## src/rtl/sprite_pkg.sv

```systemverilog
// Shared sprite-path definitions: default ROM geometry, the transparent colour key
// and the round-robin pointer wrap helper.
package sprite_pkg;

    localparam int unsigned ADDRESS_DEF    = 10;
    localparam int unsigned COLOR_BITS_DEF = 24;

    localparam logic [COLOR_BITS_DEF-1:0] TRANSPARENT_DEF = 24'hFF00FF;

    typedef logic [COLOR_BITS_DEF-1:0] rgb_t;

    // Next pointer after serving index i; explicit wrap so non-power-of-2 counts work
    function automatic int unsigned wrap_inc(input int unsigned i, input int unsigned n);
        return ((i + 1) >= n) ? 0 : (i + 1);
    endfunction

endpackage : sprite_pkg

```

## src/rtl/rr_arbiter.sv

```systemverilog
// Pure combinational round-robin pick: first set request at or after ptr_i,
// wrapping N-1 -> 0. The pointer register lives in the caller.
module rr_arbiter #(
    parameter int unsigned N = 4
) (
    input  logic [N-1:0]         req_i,
    input  logic [$clog2(N)-1:0] ptr_i,
    output logic [N-1:0]         gnt_o,
    output logic [$clog2(N)-1:0] idx_o,
    output logic                 any_o
);

    localparam int unsigned IDX_W = $clog2(N);

    int unsigned j;
    logic        found;

    always_comb begin
        gnt_o = '0;
        idx_o = '0;
        found = 1'b0;
        j     = 0;
        for (int unsigned k = 0; k < N; k++) begin
            j = 32'(ptr_i) + k;
            if (j >= N) j = j - N;
            if (!found && req_i[IDX_W'(j)]) begin
                found               = 1'b1;
                gnt_o[IDX_W'(j)]    = 1'b1;
                idx_o               = IDX_W'(j);
            end
        end
        any_o = found;
    end

endmodule : rr_arbiter

```

## src/rtl/sprite_rom_arbiter.sv

```systemverilog
// Round-robin sharing of one async-read sprite colour ROM among NUM_REQ renderers:
// grant, registered ROM address, registered data return tagged with id and transparency.
module sprite_rom_arbiter
    import sprite_pkg::*;
#(
    parameter int unsigned           NUM_REQ     = 4,
    parameter int unsigned           ADDRESS     = ADDRESS_DEF,
    parameter int unsigned           COLOR_BITS  = COLOR_BITS_DEF,
    parameter logic [COLOR_BITS-1:0] TRANSPARENT = COLOR_BITS'(TRANSPARENT_DEF)
) (
    input  logic                         clk,
    input  logic                         rst_n,
    input  logic                         en,
    input  logic [NUM_REQ-1:0]           req,
    input  logic [NUM_REQ*ADDRESS-1:0]   req_addr,
    output logic [NUM_REQ-1:0]           gnt,
    output logic [ADDRESS-1:0]           rom_addr,
    input  logic [COLOR_BITS-1:0]        rom_dout,
    output logic                         rdata_valid,
    output logic [$clog2(NUM_REQ)-1:0]   rdata_id,
    output logic [COLOR_BITS-1:0]        rdata,
    output logic                         rdata_transp
);

    localparam int unsigned IDX_W = $clog2(NUM_REQ);

    logic [NUM_REQ-1:0]    req_eff;
    logic [IDX_W-1:0]      gnt_idx;
    logic                  gnt_any;
    logic [ADDRESS-1:0]    sel_addr;

    logic [IDX_W-1:0]      ptr_q,          ptr_d;
    logic [ADDRESS-1:0]    rom_addr_q,     rom_addr_d;
    logic                  s1_valid_q,     s1_valid_d;
    logic [IDX_W-1:0]      s1_id_q,        s1_id_d;
    logic                  rdata_valid_q,  rdata_valid_d;
    logic [IDX_W-1:0]      rdata_id_q,     rdata_id_d;
    logic [COLOR_BITS-1:0] rdata_q,        rdata_d;
    logic                  rdata_transp_q, rdata_transp_d;

    // No grants while disabled or held in reset; in-flight reads still drain
    assign req_eff = (en && rst_n) ? req : '0;

    rr_arbiter #(.N(NUM_REQ)) u_rr (
        .req_i (req_eff),
        .ptr_i (ptr_q),
        .gnt_o (gnt),
        .idx_o (gnt_idx),
        .any_o (gnt_any)
    );

    always_comb begin
        sel_addr = '0;
        for (int unsigned i = 0; i < NUM_REQ; i++) begin
            if (gnt[i]) sel_addr = req_addr[i*ADDRESS +: ADDRESS];
        end
    end

    // Next-state for pointer and both pipeline stages
    always_comb begin
        ptr_d          = ptr_q;
        rom_addr_d     = rom_addr_q;
        s1_valid_d     = 1'b0;
        s1_id_d        = s1_id_q;
        rdata_valid_d  = s1_valid_q;
        rdata_id_d     = rdata_id_q;
        rdata_d        = rdata_q;
        rdata_transp_d = rdata_transp_q;

        if (gnt_any) begin
            ptr_d      = IDX_W'(wrap_inc(32'(gnt_idx), NUM_REQ));
            rom_addr_d = sel_addr;
            s1_valid_d = 1'b1;
            s1_id_d    = gnt_idx;
        end

        if (s1_valid_q) begin
            rdata_id_d     = s1_id_q;
            rdata_d        = rom_dout;
            rdata_transp_d = (rom_dout == TRANSPARENT);
        end
    end

    always_ff @(posedge clk) begin
        if (!rst_n) begin
            ptr_q          <= '0;
            rom_addr_q     <= '0;
            s1_valid_q     <= 1'b0;
            s1_id_q        <= '0;
            rdata_valid_q  <= 1'b0;
            rdata_id_q     <= '0;
            rdata_q        <= '0;
            rdata_transp_q <= 1'b0;
        end else begin
            ptr_q          <= ptr_d;
            rom_addr_q     <= rom_addr_d;
            s1_valid_q     <= s1_valid_d;
            s1_id_q        <= s1_id_d;
            rdata_valid_q  <= rdata_valid_d;
            rdata_id_q     <= rdata_id_d;
            rdata_q        <= rdata_d;
            rdata_transp_q <= rdata_transp_d;
        end
    end

    assign rom_addr     = rom_addr_q;
    assign rdata_valid  = rdata_valid_q;
    assign rdata_id     = rdata_id_q;
    assign rdata        = rdata_q;
    assign rdata_transp = rdata_transp_q;

endmodule : sprite_rom_arbiter

```

## config.mk

```make
export PLATFORM = ihp-sg13g2
export DESIGN_NAME = sprite_rom_arbiter
export DESIGN_NICKNAME = d
export VERILOG_FILES = /design/src/rtl/sprite_pkg.sv /design/src/rtl/rr_arbiter.sv /design/src/rtl/sprite_rom_arbiter.sv
export SDC_FILE = /design/constraint.sdc
export NUM_CORES = 1
export LEC_CHECK = 0
export BUFFER_PORTS_ARGS = -buffer_cell sg13g2_buf_2
export CAP_MARGIN = 5
export CORE_MARGIN = 22
export CORE_UTILIZATION = 35
export CTS_CLUSTER_SIZE = 5
export DETAILED_ROUTE_END_ITERATION = 10
export GPL_TIMING_DRIVEN = 0
export PLACE_DENSITY = 0.72
export SLEW_MARGIN = 15
export SYNTH_ARGS = -nofsm -noshare
export SYNTH_HDL_FRONTEND = slang
export SYNTH_SLANG_ARGS = --single-unit
```

## constraint.sdc

```tcl
create_clock -name clk -period 1.4 [get_ports clk]
set_clock_uncertainty 0.15 [all_clocks]
set_input_delay 0.28 -clock clk [delete_from_list [all_inputs] [get_ports clk]]
set_output_delay 0.28 -clock clk [all_outputs]
set_load 0.01 [all_outputs]
```

* Yosys cells after proc, flatten, opt, wreduce, memory -nomap -nowiden
Cells that the tools add are included.
** Word-level totals
- Bits in registers :: 43
- Input port bits :: 71
- Output and inout port bits :: 42
- Word-level logic and storage cells :: 83
** Operators by class
- Add/sub/neg operators :: 8
- Magnitude comparators :: 13
- Eq/ne operators :: 1
- Multiplexer cells :: 39
- Bitwise logic cells :: 3
- Reductions and logical operators :: 11
** Operators by type and width (count)
- two-way mux 10 bit :: 4
- == test 24 bit, second input constant :: 1
- two-way mux 4 bit :: 5
- two-way mux 2 bit :: 9
- two-way mux 1 bit :: 13
- greater-or-equal comparator 3 bit, second input constant :: 4
- < comparator 2 x 3 -> 1 bit, second input constant :: 4
- OR 4 bit :: 3
- binary-select mux 1 bit (select 2 bit) :: 4
- demux 1 bit (select 2 bit) :: 4
- greater-or-equal comparator 2 x 1 -> 1 bit, second input constant :: 4
- logical AND 1 bit :: 8
- subtractor 2 x 1 -> 2 bit, second input constant :: 4
- adder 2 x 1 -> 3 bit, second input constant :: 2
- adder 2 x 2 -> 3 bit, second input constant :: 2
- greater-or-equal comparator 2 x 3 -> 1 bit, second input constant :: 1
- logical NOT 1 bit :: 3

* Depth between registers and ports, before layout
Gate-level depths: netlist (run 1).
- Depth in word-level cells :: 18
- Mapped depth :: 8
- Mapped depth without buffers :: 6

* By module
Synthesis (run 1) repeated with hierarchy kept, for this count alone.
** Second synthesis, totals
- Cell total of the unflattened synthesis :: 290
- Area total of the unflattened synthesis :: 4276.2 um^2
** Modules (own cells, without submodules)
- sprite_rom_arbiter :: times used 1, cells each 258, area each 3964.1 um^2, seq. area each 2106.5 um^2
- rr_arbiter :: times used 1, cells each 32, area each 312.1 um^2, seq. area each 0.0 um^2

* Worst setup path after synthesis (run 1)
OpenSTA, ideal clock, no wires.
- Path type :: input to output
- From :: input req[1]
- To :: output gnt[2]
- Arrival time :: 922 ps
- Required time :: 970 ps
- Setup slack :: 48 ps
- Stages on the path :: 6
- Buffers on the path :: 2
- Cell sequence :: buf_4 -> nand2b_1 -> a21oi_1 -> a22oi_1 -> o21ai_1 -> buf_8
** On the way
- Word-level cells in the longest chain between the ends :: 13
- Elaborated cells on any way between the ends :: 25
- Classes of those cells :: mux (16); bitwise (3); reduce/logical (6)
** Ends and longest elaborated chain
- start: declaration :: RTL line sprite_rom_arbiter.sv:14 : input logic [NUM_REQ-1:0] req,
- two-way mux 4 bit (*) :: RTL line sprite_rom_arbiter.sv:42 : assign req_eff = (en && rst_n) ? req : '0;
- binary-select mux 1 bit (select 2 bit) :: RTL line rr_arbiter.sv:26 : if (!found && req_i[IDX_W'(j)]) begin
- two-way mux 1 bit (implied by the code) :: RTL line rr_arbiter.sv:26
- two-way mux 1 bit :: RTL line rr_arbiter.sv:26
- logical NOT 1 bit :: RTL line rr_arbiter.sv:26
- logical AND 1 bit :: RTL line rr_arbiter.sv:26
- two-way mux 1 bit :: RTL line rr_arbiter.sv:26
- logical NOT 1 bit :: RTL line rr_arbiter.sv:26
- logical AND 1 bit :: RTL line rr_arbiter.sv:26
- two-way mux 1 bit :: RTL line rr_arbiter.sv:26
- logical NOT 1 bit :: RTL line rr_arbiter.sv:26
- logical AND 1 bit :: RTL line rr_arbiter.sv:26
- two-way mux 4 bit (*) :: RTL line rr_arbiter.sv:26
- end: declaration :: RTL line sprite_rom_arbiter.sv:16 : output logic [NUM_REQ-1:0] gnt,
Mark *: on every way between the ends. The rest lies on a longest branch, timed or not. The select of a mux whose other input is x is not followed.

* Worst setup path after layout (run 1)
- From :: register ptr_q[0]
- To :: output gnt[3]
** On the way
- Word-level cells in the longest chain between the ends :: 14
- Elaborated cells on any way between the ends :: 59
- Classes of those cells :: add/sub (7); order compare (12); mux (27); bitwise (3); reduce/logical (10)
** Ends and longest elaborated chain
- start: declaration :: RTL line sprite_rom_arbiter.sv:32 : logic [IDX_W-1:0] ptr_q, ptr_d;
- start signal: assignment :: RTL line sprite_rom_arbiter.sv:95 : ptr_q <= ptr_d;
- branches (longest 13 deep; another with adder 2 x 1 -> 3 bit)
- two-way mux 4 bit (*) :: RTL line rr_arbiter.sv:26
Mark *: on every way between the ends. The select of a mux whose other input is x is not followed.

==> results of run 1 <==
==> through the flow <==
stage          setup slack [ps]  std cells  setup TNS (ps)  instance area (µm²)  hold slack (ps)
2_1_floorplan             47.90        301               0                 4794            157.2
3_3_place_gp             -229.7        410           -1963                 5782            166.9
3_5_place_dp             -591.6        431           -8222                 5935            174.5
4_1_cts                  -417.9        489           -5343                 6672            48.94
5_1_grt                  -561.9        478           -5611                 6777            45.01
6_report                 -457.1        478           -4145                 6777            64.87
==> worst paths after layout <==
check        depth (start not counted)                      start  slack, ps                   endpoint
min                                  3               req_addr[27]         60   rom_addr[7]$_SDFFE_PN0P_
max reg2reg                         12      ptr_q[0]$_SDFFE_PN0P_       -320   rom_addr[5]$_SDFFE_PN0P_
max                                  9      ptr_q[0]$_SDFFE_PN0P_       -460                     gnt[3]
min reg2reg                          2  rdata_transp$_SDFFE_PN0P_        180  rdata_transp$_SDFFE_PN0P_
==> cells in the mapped netlist (5+ instances only) <==
| cell type | number |
|---|---|
| sg13g2_a21oi_1 | 17 |
| sg13g2_nand2_1 | 6 |
| sg13g2_nand2b_1 | 5 |
| sg13g2_buf_1 | 11 |
| sg13g2_nor2b_1 | 5 |
| sg13g2_nor3_1 | 5 |
| sg13g2_nand2_2 | 10 |
| sg13g2_a21o_1 | 12 |
| sg13g2_and2_1 | 29 |
| sg13g2_nor2_1 | 11 |
| sg13g2_inv_1 | 6 |
| sg13g2_a221oi_1 | 11 |
| sg13g2_dfrbpq_1 | 43 |
| sg13g2_mux2_1 | 28 |
| sg13g2_o21ai_1 | 25 |
==> cell families (layout without fill, tap and decap cells) <==
logic type / Yosys count / after routing / share of synthesized area (%)
compound gates: 70 / 70 / 16.73
flops: 43 / 43 / 46.93
simple gates: 90 / 90 / 18.80
other cells: 1 / 43 / 0.1617
buf+inv: 27 / 204 / 6.063
mux: 28 / 28 / 11.32
==> power by group <==
part / switching (mW) / internal [mW]
registers: 0.0204 / 1.73
logic: 0.214 / 0.253
clock network: 0.288 / 0.247
total: 0.523 / 2.23
==> sequential cells by signal, summed over array words and instances, names as in the netlist <==
signal         count
rdata             24
ptr_q              2
rdata_valid        1
rom_addr          10
rdata_id           2
rdata_transp       1
rdata_valid_d      1
s1_id_q            2
==> worst max-delay path, cell delays in order (launching register included) <==
cell and delay, ps:
sg13g2_dfrbpq_2 230, sg13g2_buf_8 90, sg13g2_or2_1 110, sg13g2_o21ai_1 120, sg13g2_a22oi_1 140, sg13g2_buf_1 100
sg13g2_o21ai_1 130, sg13g2_buf_2 120, sg13g2_buf_8 80, sg13g2_buf_8 60
==> final cells by class <==
class,count,area (µm²)
inverters,6,32.66
repair buffers,165,1755
flip-flops and latches,43,2110
tie cells,43,312.1
clock buffers,9,130.6
fillers,696,5588
multi-input cells,188,2172
plain buffers,19,237.7
clock inverters,5,27.22
==> metal layers <==
metal / wire [µm] / track usage [%] / vias up
Metal3: 6424 / 12.22 / 78
Metal1: - / - / 1344
Metal4: 394 / 0.2654 / 0
Metal5: 0 / 0 / -
Metal2: 6272 / 16.30 / 1180
==> repair_timing <==
item | 4_1_cts | 5_1_grt
resized for setup | 38 | 26
setup buffers | 73 | 15
setup endpoints to repair | 22 | 24
hold buffers | 0 | 0
pin swaps | 13 | 7
hold endpoints to repair | 0 | 0
==> flow_metrics.py, run 1 <==
metrics = {
    "timing": {
        "final-max-slew-violation-count": 0,
        "fmaxAchievable_mhz": 538.5,
        "final.min_clock_period_ps": 1857,
        "setup_viol_count_final": 16,
        "min_period_over_period_pct": 132.7,
        "worst_margin_pin_slew_ps": 227.5,
        "setup_slack_ps": -457.1,
        "rsz0062_at_grt": "true",
        "timing.max_slew.rel_slack_pct": 90.93,
        "finalHoldViolCount": 0,
        "pins_over_their_fanout_limit": 0,
    },
    "synth": {
        "syn-mean-instance-area_um2": 17.33,
        "netlist_instances": 259,
        "synthesis.area_mm2": 0.004489,
        "yosys.cell_types.count": 30,
        "main_synth_ff_type": "sg13g2_dfrbpq_1",
        "yosys.area.top_type": "sg13g2_dfrbpq_1",
        "synth-seq-cells": 43,
        "post_synth_main_area_contributors": "sg13g2_dfrbpq_1, sg13g2_mux2_1, sg13g2_and2_1",
        "yosysWarningCount": 1,
        "synth.yosys.seq_area_share_pct": 46.93,
        "synth_top_area_share_pct": 46.93,
    },
    "clock_tree": {
        "clkTransAtPathRegs_ps": 50,
        "clock_tree.buffer_depth": 2,
        "clock_sink_count": 43,
        "numCtsBuffers": 9,
        "cts-root-buf": "sg13g2_buf_4",
        "worst_skew_pair.late_latency_ps": 230,
        "tritoncts": "built",
        "htree_num_levels": 3,
    },
    "floorplanning": {
        "initial_cell_density_of_the_core_pct": 36.30,
        "total_number_of_tap_cells": 0,
        "io_pins": 113,
        "die_h_um": 157.3,
        "design.die.area_mm2": 0.02473,
        "die_width_um": 157.3,
        "core_area_mm2": 0.01237,
        "fp-row-count": 29,
    },
    "power_and_ir_drop": {
        "ir_drop_v": 0.006837,
        "powerDensity_mw_per_mm2": 406.5,
        "leakagePower_nw": 398.8,
        "p_total_mw": 2.755,
    },
    "critical_path": {
        "required_arrival_time_at_the_worst_endpoint_ps": 970,
        "timing.setup.critical_path_class": "reg -> out",
        "endpoint_kind": "output port",
        "timing.critical_path.arrival_ps": 1430,
        "path_max_fanout": 5,
        "worstSetupStartpointType": "flip-flop",
    },
    "final_layout": {
        "most_frequent_standard_cell_in_the_layout_excluding_fill_and_tap_cells": "sg13g2_buf_2",
        "post_route_cells_drive_above_1_share_pct": 36.82,
        "flow.area_growth_from_synthesis_pct": 50.97,
        "n_antenna_cell": 0,
        "nets_final": 546,
        "utilization_pct": 54.81,
        "most-common-layout-cells": "sg13g2_buf_2, sg13g2_buf_1, sg13g2_tiehi, sg13g2_dfrbpq_1",
    },
    "drt": {
        "postRouteAntennaNets": 0,
        "avgViaCountPerCell": 5.444,
        "firstDrtPassIters": 4,
        "dr.first_iter.drc_count": 117,
        "wl_um": 13090,
        "vias": 2602,
        "wire_per_inst_um": 27.39,
        "drcViolationCount": 0,
    },
    "run_status": {
        "violations": "negative setup slack",
        "outcome": "finished with violations",
    },
    "global_route": {
        "grt_pass1_wl_um": 19160,
        "overflow": 0,
        "initial_antenna_violation_count": 0,
        "gr-usage-all-layers_pct": 7.074,
        "grt_start_max_net_pins": 9,
        "via_count_of_the_first_global_routing_pass": 2859,
    },
    "place": {
        "dpl_wire_length_um": 9953,
        "io_buffers": 109,
        "gp_congestion": 0.6173,
    },
    "min_path": {
        "class_of_the_most_critical_hold_timing_path": "in -> reg",
    },
    "flow_run": {
        "max_cap_viol_count": 0,
    },
}
No activity file was read; power rests on OpenSTA's default activity.
==> run 2, diff against run 1 <==
SETUP_SLACK_MARGIN = 0.02   (was not set)
==> run 2 against run 1 <==
The run still ends with negative setup slack unresolved. First-iteration DRC count did not move. Via count fell by 1.5%. Hold slack worse by 5.8 ps. Global-route usage barely moved. Critical path type unchanged. Non-clock buffer count fell by 1. Worst setup slack got worse by 10 ps.
==> flow_metrics.py, run 2 (same netlist as run 1, synthesis figures left out) <==
metrics = {
    "critical_path": {
        "worstSetupStartpointType": "flip-flop",
        "timing.critical_path.arrival_ps": 1440,
        "path_max_fanout": 3,
        "required_arrival_time_at_the_worst_endpoint_ps": 970,
        "endpoint_kind": "output port",
        "timing.setup.critical_path_class": "reg -> out",
    },
    "floorplanning": {
        "design.die.area_mm2": 0.02473,
        "die_h_um": 157.3,
        "initial_cell_density_of_the_core_pct": 36.30,
        "die_width_um": 157.3,
        "total_number_of_tap_cells": 0,
        "io_pins": 113,
        "fp-row-count": 29,
        "core_area_mm2": 0.01237,
    },
    "flow_run": {
        "max_cap_viol_count": 0,
    },
    "final_layout": {
        "post_route_cells_drive_above_1_share_pct": 37.11,
        "most_frequent_standard_cell_in_the_layout_excluding_fill_and_tap_cells": "sg13g2_buf_2",
        "n_antenna_cell": 0,
        "utilization_pct": 54.70,
        "finish.instance_area_mm2": 0.006764,
        "nets_final": 545,
        "max_reg_flops": 24,
        "fin_cells": 477,
        "flow.area_growth_from_synthesis_pct": 50.69,
        "fillers": 689,
        "most-common-layout-cells": "sg13g2_buf_2, sg13g2_buf_1, sg13g2_tiehi, sg13g2_dfrbpq_1",
    },
    "timing": {
        "final.min_clock_period_ps": 1867,
        "finalHoldViolCount": 0,
        "rsz0062_at_grt": "true",
        "fmaxAchievable_mhz": 535.5,
        "final-max-slew-violation-count": 0,
        "pins_over_their_fanout_limit": 0,
        "min_period_over_period_pct": 133.4,
        "timing.max_slew.rel_slack_pct": 90.93,
        "setup_slack_ps": -467.3,
        "worst_margin_pin_slew_ps": 227.5,
        "setup_viol_count_final": 15,
    },
    "power_and_ir_drop": {
        "leakagePower_nw": 400.6,
        "ir_drop_v": 0.006837,
        "powerDensity_mw_per_mm2": 407.2,
    },
    "clock_tree": {
        "clock_tree.buffer_depth": 2,
        "clkTransAtPathRegs_ps": 50,
        "htree_num_levels": 3,
        "clock_sink_count": 43,
        "tritoncts": "built",
        "cts-root-buf": "sg13g2_buf_4",
        "worst_skew_pair.late_latency_ps": 230,
        "numCtsBuffers": 9,
    },
    "drt": {
        "wl_um": 12950,
        "postRouteAntennaNets": 0,
        "metal4_length_um": 397,
        "metal3_length_um": 6379,
        "wire_per_inst_um": 27.15,
        "drcViolationCount": 0,
        "wirelength_metal2_um": 6171,
        "avgViaCountPerCell": 5.375,
        "dr.first_iter.drc_count": 117,
        "firstDrtPassIters": 4,
        "vias": 2564,
    },
    "place": {
        "io_buffers": 109,
        "gp_congestion": 0.6173,
        "place_ws_ps": -591.6,
        "dpl_wire_length_um": 9953,
        "placed_cells_incl_taps": 431,
        "place_area_mm2": 0.005935,
    },
    "global_route": {
        "gr-usage-all-layers_pct": 7.070,
        "initial_antenna_violation_count": 0,
        "via_count_of_the_first_global_routing_pass": 2868,
        "overflow": 0,
        "grt_pass1_wl_um": 19170,
        "grt_start_max_net_pins": 9,
    },
    "run_status": {
        "violations": "negative setup slack",
        "outcome": "finished with violations",
    },
    "min_path": {
        "class_of_the_most_critical_hold_timing_path": "in -> reg",
    },
}
## run 2: changes by cell type in the layout (fill, tap and decap cells not counted), moves of 2 or more
cell,previous run,this run
sg13g2_a21oi_1,10,12
sg13g2_buf_8,15,17
sg13g2_buf_1,48,44
sg13g2_a21oi_2,8,6
## run 2: power breakdown
| part | switching [mW] | total [mW] | internal, mW |
|---|---|---|---|
| clock network | 0.289 | 0.536 | 0.247 |
| logic | 0.212 | 0.466 | 0.254 |
| registers | 0.0205 | 1.75 | 1.73 |
| total | 0.521 | 2.75 | 2.23 |
## run 2: final cells by class
cell class / count / area, µm² / area share, %
plain buffers: 20 / 248.6 / 3.675
clock buffers: 9 / 130.6 / 1.931
clock inverters: 5 / 27.22 / 0.4024
inverters: 6 / 32.66 / 0.4828
multi-input cells: 188 / 2163 / 31.97
flip-flops and latches: 43 / 2110 / 31.20
tie cells: 43 / 312.1 / 4.614
repair buffers: 163 / 1740 / 25.72
## run 2: worst max-delay path, cell delays in order (launching register included)
cell	delay (ps)
sg13g2_dfrbpq_2	230
sg13g2_buf_8	90
sg13g2_or2_1	110
sg13g2_o21ai_1	120
sg13g2_a22oi_1	140
sg13g2_buf_1	100
sg13g2_o21ai_1	200
sg13g2_buf_8	140
sg13g2_buf_8	70
## run 2: worst paths after layout
kind	cells past startpoint	end	startpoint	slack, ps
max reg2reg	12	rom_addr[8]$_SDFFE_PN0P_	ptr_q[0]$_SDFFE_PN0P_	-330
max	8	gnt[2]	ptr_q[0]$_SDFFE_PN0P_	-470
min	3	rom_addr[1]$_SDFFE_PN0P_	req_addr[21]	60
min reg2reg	2	rdata_transp$_SDFFE_PN0P_	rdata_transp$_SDFFE_PN0P_	180
## run 2: what timing repair did
action | 4_1_cts | 5_1_grt
pin swaps | 13 | 14
setup endpoints to repair | 22 | 25
resized for setup | 39 | 27
setup buffers | 71 | 20
hold buffers | 0 | 0
## run 2: stage by stage
step | hold slack [ps] | total power [mW] | setup TNS (ps)
global placement | 166.9 | 2.126 | -1963
CTS | 48.94 | 2.752 | -5398
floorplan | 157.2 | 1.975 | 0
global route | 45.02 | 2.863 | -5109
finish | 59.07 | 2.754 | -4214
detailed placement | 174.5 | 2.151 | -8222
## run 2: layer usage
layer / vias up / track usage (%) / share of wire (%)
Metal2: 1156 / 16.27 / 48
Metal5: - / 0 / 0
Metal3: 68 / 12.22 / 49
Metal4: 0 / 0.2844 / 3.1
Metal1: 1340 / - / -
==> run 3, diff against run 2 <==
CORE_UTILIZATION = 45   (was 35)
PLACE_DENSITY = 0.89   (was 0.72)
==> run 3 against run 2 <==
The run still ends with negative setup slack unresolved. Via count grew 0.78%. Clock-buffer cell count did not move. Sequential share of layout area up 0.57 points. Cell count decreased by 1.9%. Worst setup slack better by 58 ps. Die area is 16% lower. Clock power decreased by 2%. Global-route usage is 1.1 points higher. Largest cell class unchanged. Highest routed layer unchanged. Sequential power barely moved. Flip-flop and latch count unchanged. Critical path depth rose by 2. Non-clock buffer count down 9.
==> flow_metrics.py, run 3 (same netlist as run 1, synthesis figures left out) <==
metrics = {
    "critical_path": {
        "cp.buffers_inverters": 6,
        "rr_endpoint": "rom_addr[0]$_SDFFE_PN0P_",
        "endpoint_kind": "output port",
        "crit_slowest_cell": "sg13g2_dfrbpq_2",
        "reg2reg_from": "ptr_q[0]$_SDFFE_PN0P_",
        "worstPathCellList": "buf_8, buf_8, nand2_2, a21oi_2, a22oi_1, buf_2, o21ai_1, buf_2, buf_8, buf_8",
        "r2r_cells": 14,
        "cpLargestDelayFamily": "buffers and inverters",
        "r2r_slack_ps": -330,
        "worstSetupStartpointType": "flip-flop",
        "crit_top_cell": "sg13g2_buf_8",
        "timing.critical_path.arrival_ps": 1380,
        "timing.setup.critical_path_class": "reg -> out",
        "crit_path_max_incr_delay_ps": 220,
        "path_max_fanout": 8,
        "required_arrival_time_at_the_worst_endpoint_ps": 970,
    },
    "drt": {
        "wirelength_metal2_um": 6227,
        "dr.first_iter.drc_count": 219,
        "avgViaCountPerCell": 5.521,
        "firstDrtPassIters": 4,
        "metal4_length_um": 546,
        "vias": 2584,
        "wire_per_inst_um": 26.83,
        "postRouteAntennaNets": 0,
        "metal3_length_um": 5781,
        "drcViolationCount": 0,
        "wl_um": 12560,
    },
    "min_path": {
        "min-delay-start": "req_addr[28]",
        "class_of_the_most_critical_hold_timing_path": "in -> reg",
        "number_of_cells_on_the_worst_hold_path": 3,
        "worstHoldEndpoint": "rom_addr[8]$_SDFFE_PN0P_",
    },
    "global_route": {
        "grt_pass1_wl_um": 18130,
        "overflow": 0,
        "initial_antenna_violation_count": 0,
        "via_count_of_the_first_global_routing_pass": 2571,
        "grt_start_max_net_pins": 9,
        "gr-usage-all-layers_pct": 8.171,
    },
    "clock_tree": {
        "cts-root-buf": "sg13g2_buf_4",
        "htree_num_levels": 3,
        "clock_sink_count": 43,
        "clock_tree.buffer_depth": 2,
        "clkTransAtPathRegs_ps": 50,
        "tritoncts": "built",
        "worst_skew_pair.late_latency_ps": 230,
        "numCtsBuffers": 9,
        "holdBufCountCts": 0,
    },
    "timing": {
        "pins_over_their_fanout_limit": 0,
        "final.min_clock_period_ps": 1809,
        "rsz0062_at_grt": "true",
        "fmaxAchievable_mhz": 552.7,
        "final-max-slew-violation-count": 0,
        "setup_viol_count_final": 15,
        "finalHoldViolCount": 0,
        "min_period_over_period_pct": 129.2,
        "timing.max_slew.rel_slack_pct": 90.69,
        "worst_margin_pin_slew_ps": 233.5,
        "setup_slack_ps": -409.3,
        "fin_hold_ws_ps": 63.31,
    },
    "final_layout": {
        "nets_final": 536,
        "most_frequent_standard_cell_in_the_layout_excluding_fill_and_tap_cells": "sg13g2_buf_2",
        "flow.area_growth_from_synthesis_pct": 47.98,
        "most-common-layout-cells": "sg13g2_buf_2, sg13g2_tiehi, sg13g2_dfrbpq_1, sg13g2_buf_1",
        "n_antenna_cell": 0,
        "max_reg_flops": 24,
        "post_route_cells_drive_above_1_share_pct": 37.18,
    },
    "floorplanning": {
        "initial_cell_density_of_the_core_pct": 45.97,
        "die_h_um": 143.9,
        "total_number_of_tap_cells": 0,
        "io_pins": 113,
        "core_area_mm2": 0.009765,
        "fp-row-count": 26,
        "design.die.area_mm2": 0.02070,
        "die_width_um": 143.9,
    },
    "place": {
        "place_ws_ps": -629.2,
        "io_buffers": 109,
        "dpl_wire_length_um": 9898,
        "gp_congestion": 0.6128,
    },
    "flow_run": {
        "max_cap_viol_count": 0,
    },
    "power_and_ir_drop": {
        "ir_drop_v": 0.004017,
        "leakagePower_nw": 248.8,
        "powerDensity_mw_per_mm2": 410.9,
    },
    "run_status": {
        "violations": "negative setup slack",
        "outcome": "finished with violations",
    },
}
## run 3: cell count changes in the layout (fill, tap and decap cells not counted), sizes merged
cell,change
buf,-9
## run 3: worst reg2reg max path, stage by stage, from the launching register on
cell and delay [ps]:
sg13g2_dfrbpq_2 220, sg13g2_buf_8 90, sg13g2_buf_8 80, sg13g2_nand2_2 50, sg13g2_a21oi_2 70, sg13g2_a22oi_1 140
sg13g2_buf_2 120, sg13g2_o21ai_1 110, sg13g2_buf_2 120, sg13g2_buf_8 80, sg13g2_buf_1 80, sg13g2_buf_8 80
sg13g2_buf_16 70, sg13g2_nand2_2 50, sg13g2_a21oi_1 90
## run 3: routing by layer
metal	track usage [%]	part of all wire (%)
Metal2	20.29	50
Metal4	0.04649	4.3
Metal3	13.21	46
Metal5	0	0
## run 3: worst max path at each step
stage	start	end	slack (ps)	cells after the start
final	ptr_q[0]$_SDFFE_PN0P_	gnt[2]	-410	10
after global routing	ptr_q[0]$_SDFFE_PN0P_	gnt[2]	-530	8
after CTS	ptr_q[0]$_SDFFE_PN0P_	gnt[2]	-350	8
after detailed placement	rst_n	rom_addr[6]$_SDFFE_PN0P_	-630	10
after global placement	req[0]	gnt[2]	-220	7
after floorplan	req[1]	gnt[2]	50	6
## run 3: what timing repair did
| item | CTS | global route |
|---|---|---|
| setup buffers | 26 | 10 |
| pin swaps | 8 | 13 |
| setup endpoints to repair | 25 | 24 |
| gates resized for setup | 36 | 26 |
## run 3: per-stage QoR
step	utilization [%]	setup TNS [ps]	cell area [µm²]	total power [mW]	std cells
after floorplan	-	0	4794	1.975	301
after detailed placement	60.78	-8284	5935	2.149	431
final	68.02	-4111	6643	2.730	468
after global placement	59.22	-1777	5782	2.121	410
after global routing	68.02	-5725	6643	2.836	468
after CTS	65.89	-3618	6434	2.716	463
## run 3: cell type report
type | instances | area, µm²
plain buffers | 19 | 239.5
clock buffers | 9 | 130.6
clock inverters | 5 | 27.22
fillers | 471 | 3123
inverters | 6 | 32.66
multi-input cells | 188 | 2150
flip-flops and latches | 43 | 2110
tie cells | 43 | 312.1
repair buffers | 155 | 1640
## run 3: where the power goes
group / internal [mW] / total (mW) / switching (mW)
registers: 1.73 / 1.75 / 0.0215
clock network: 0.247 / 0.526 / 0.279
logic: 0.244 / 0.449 / 0.205
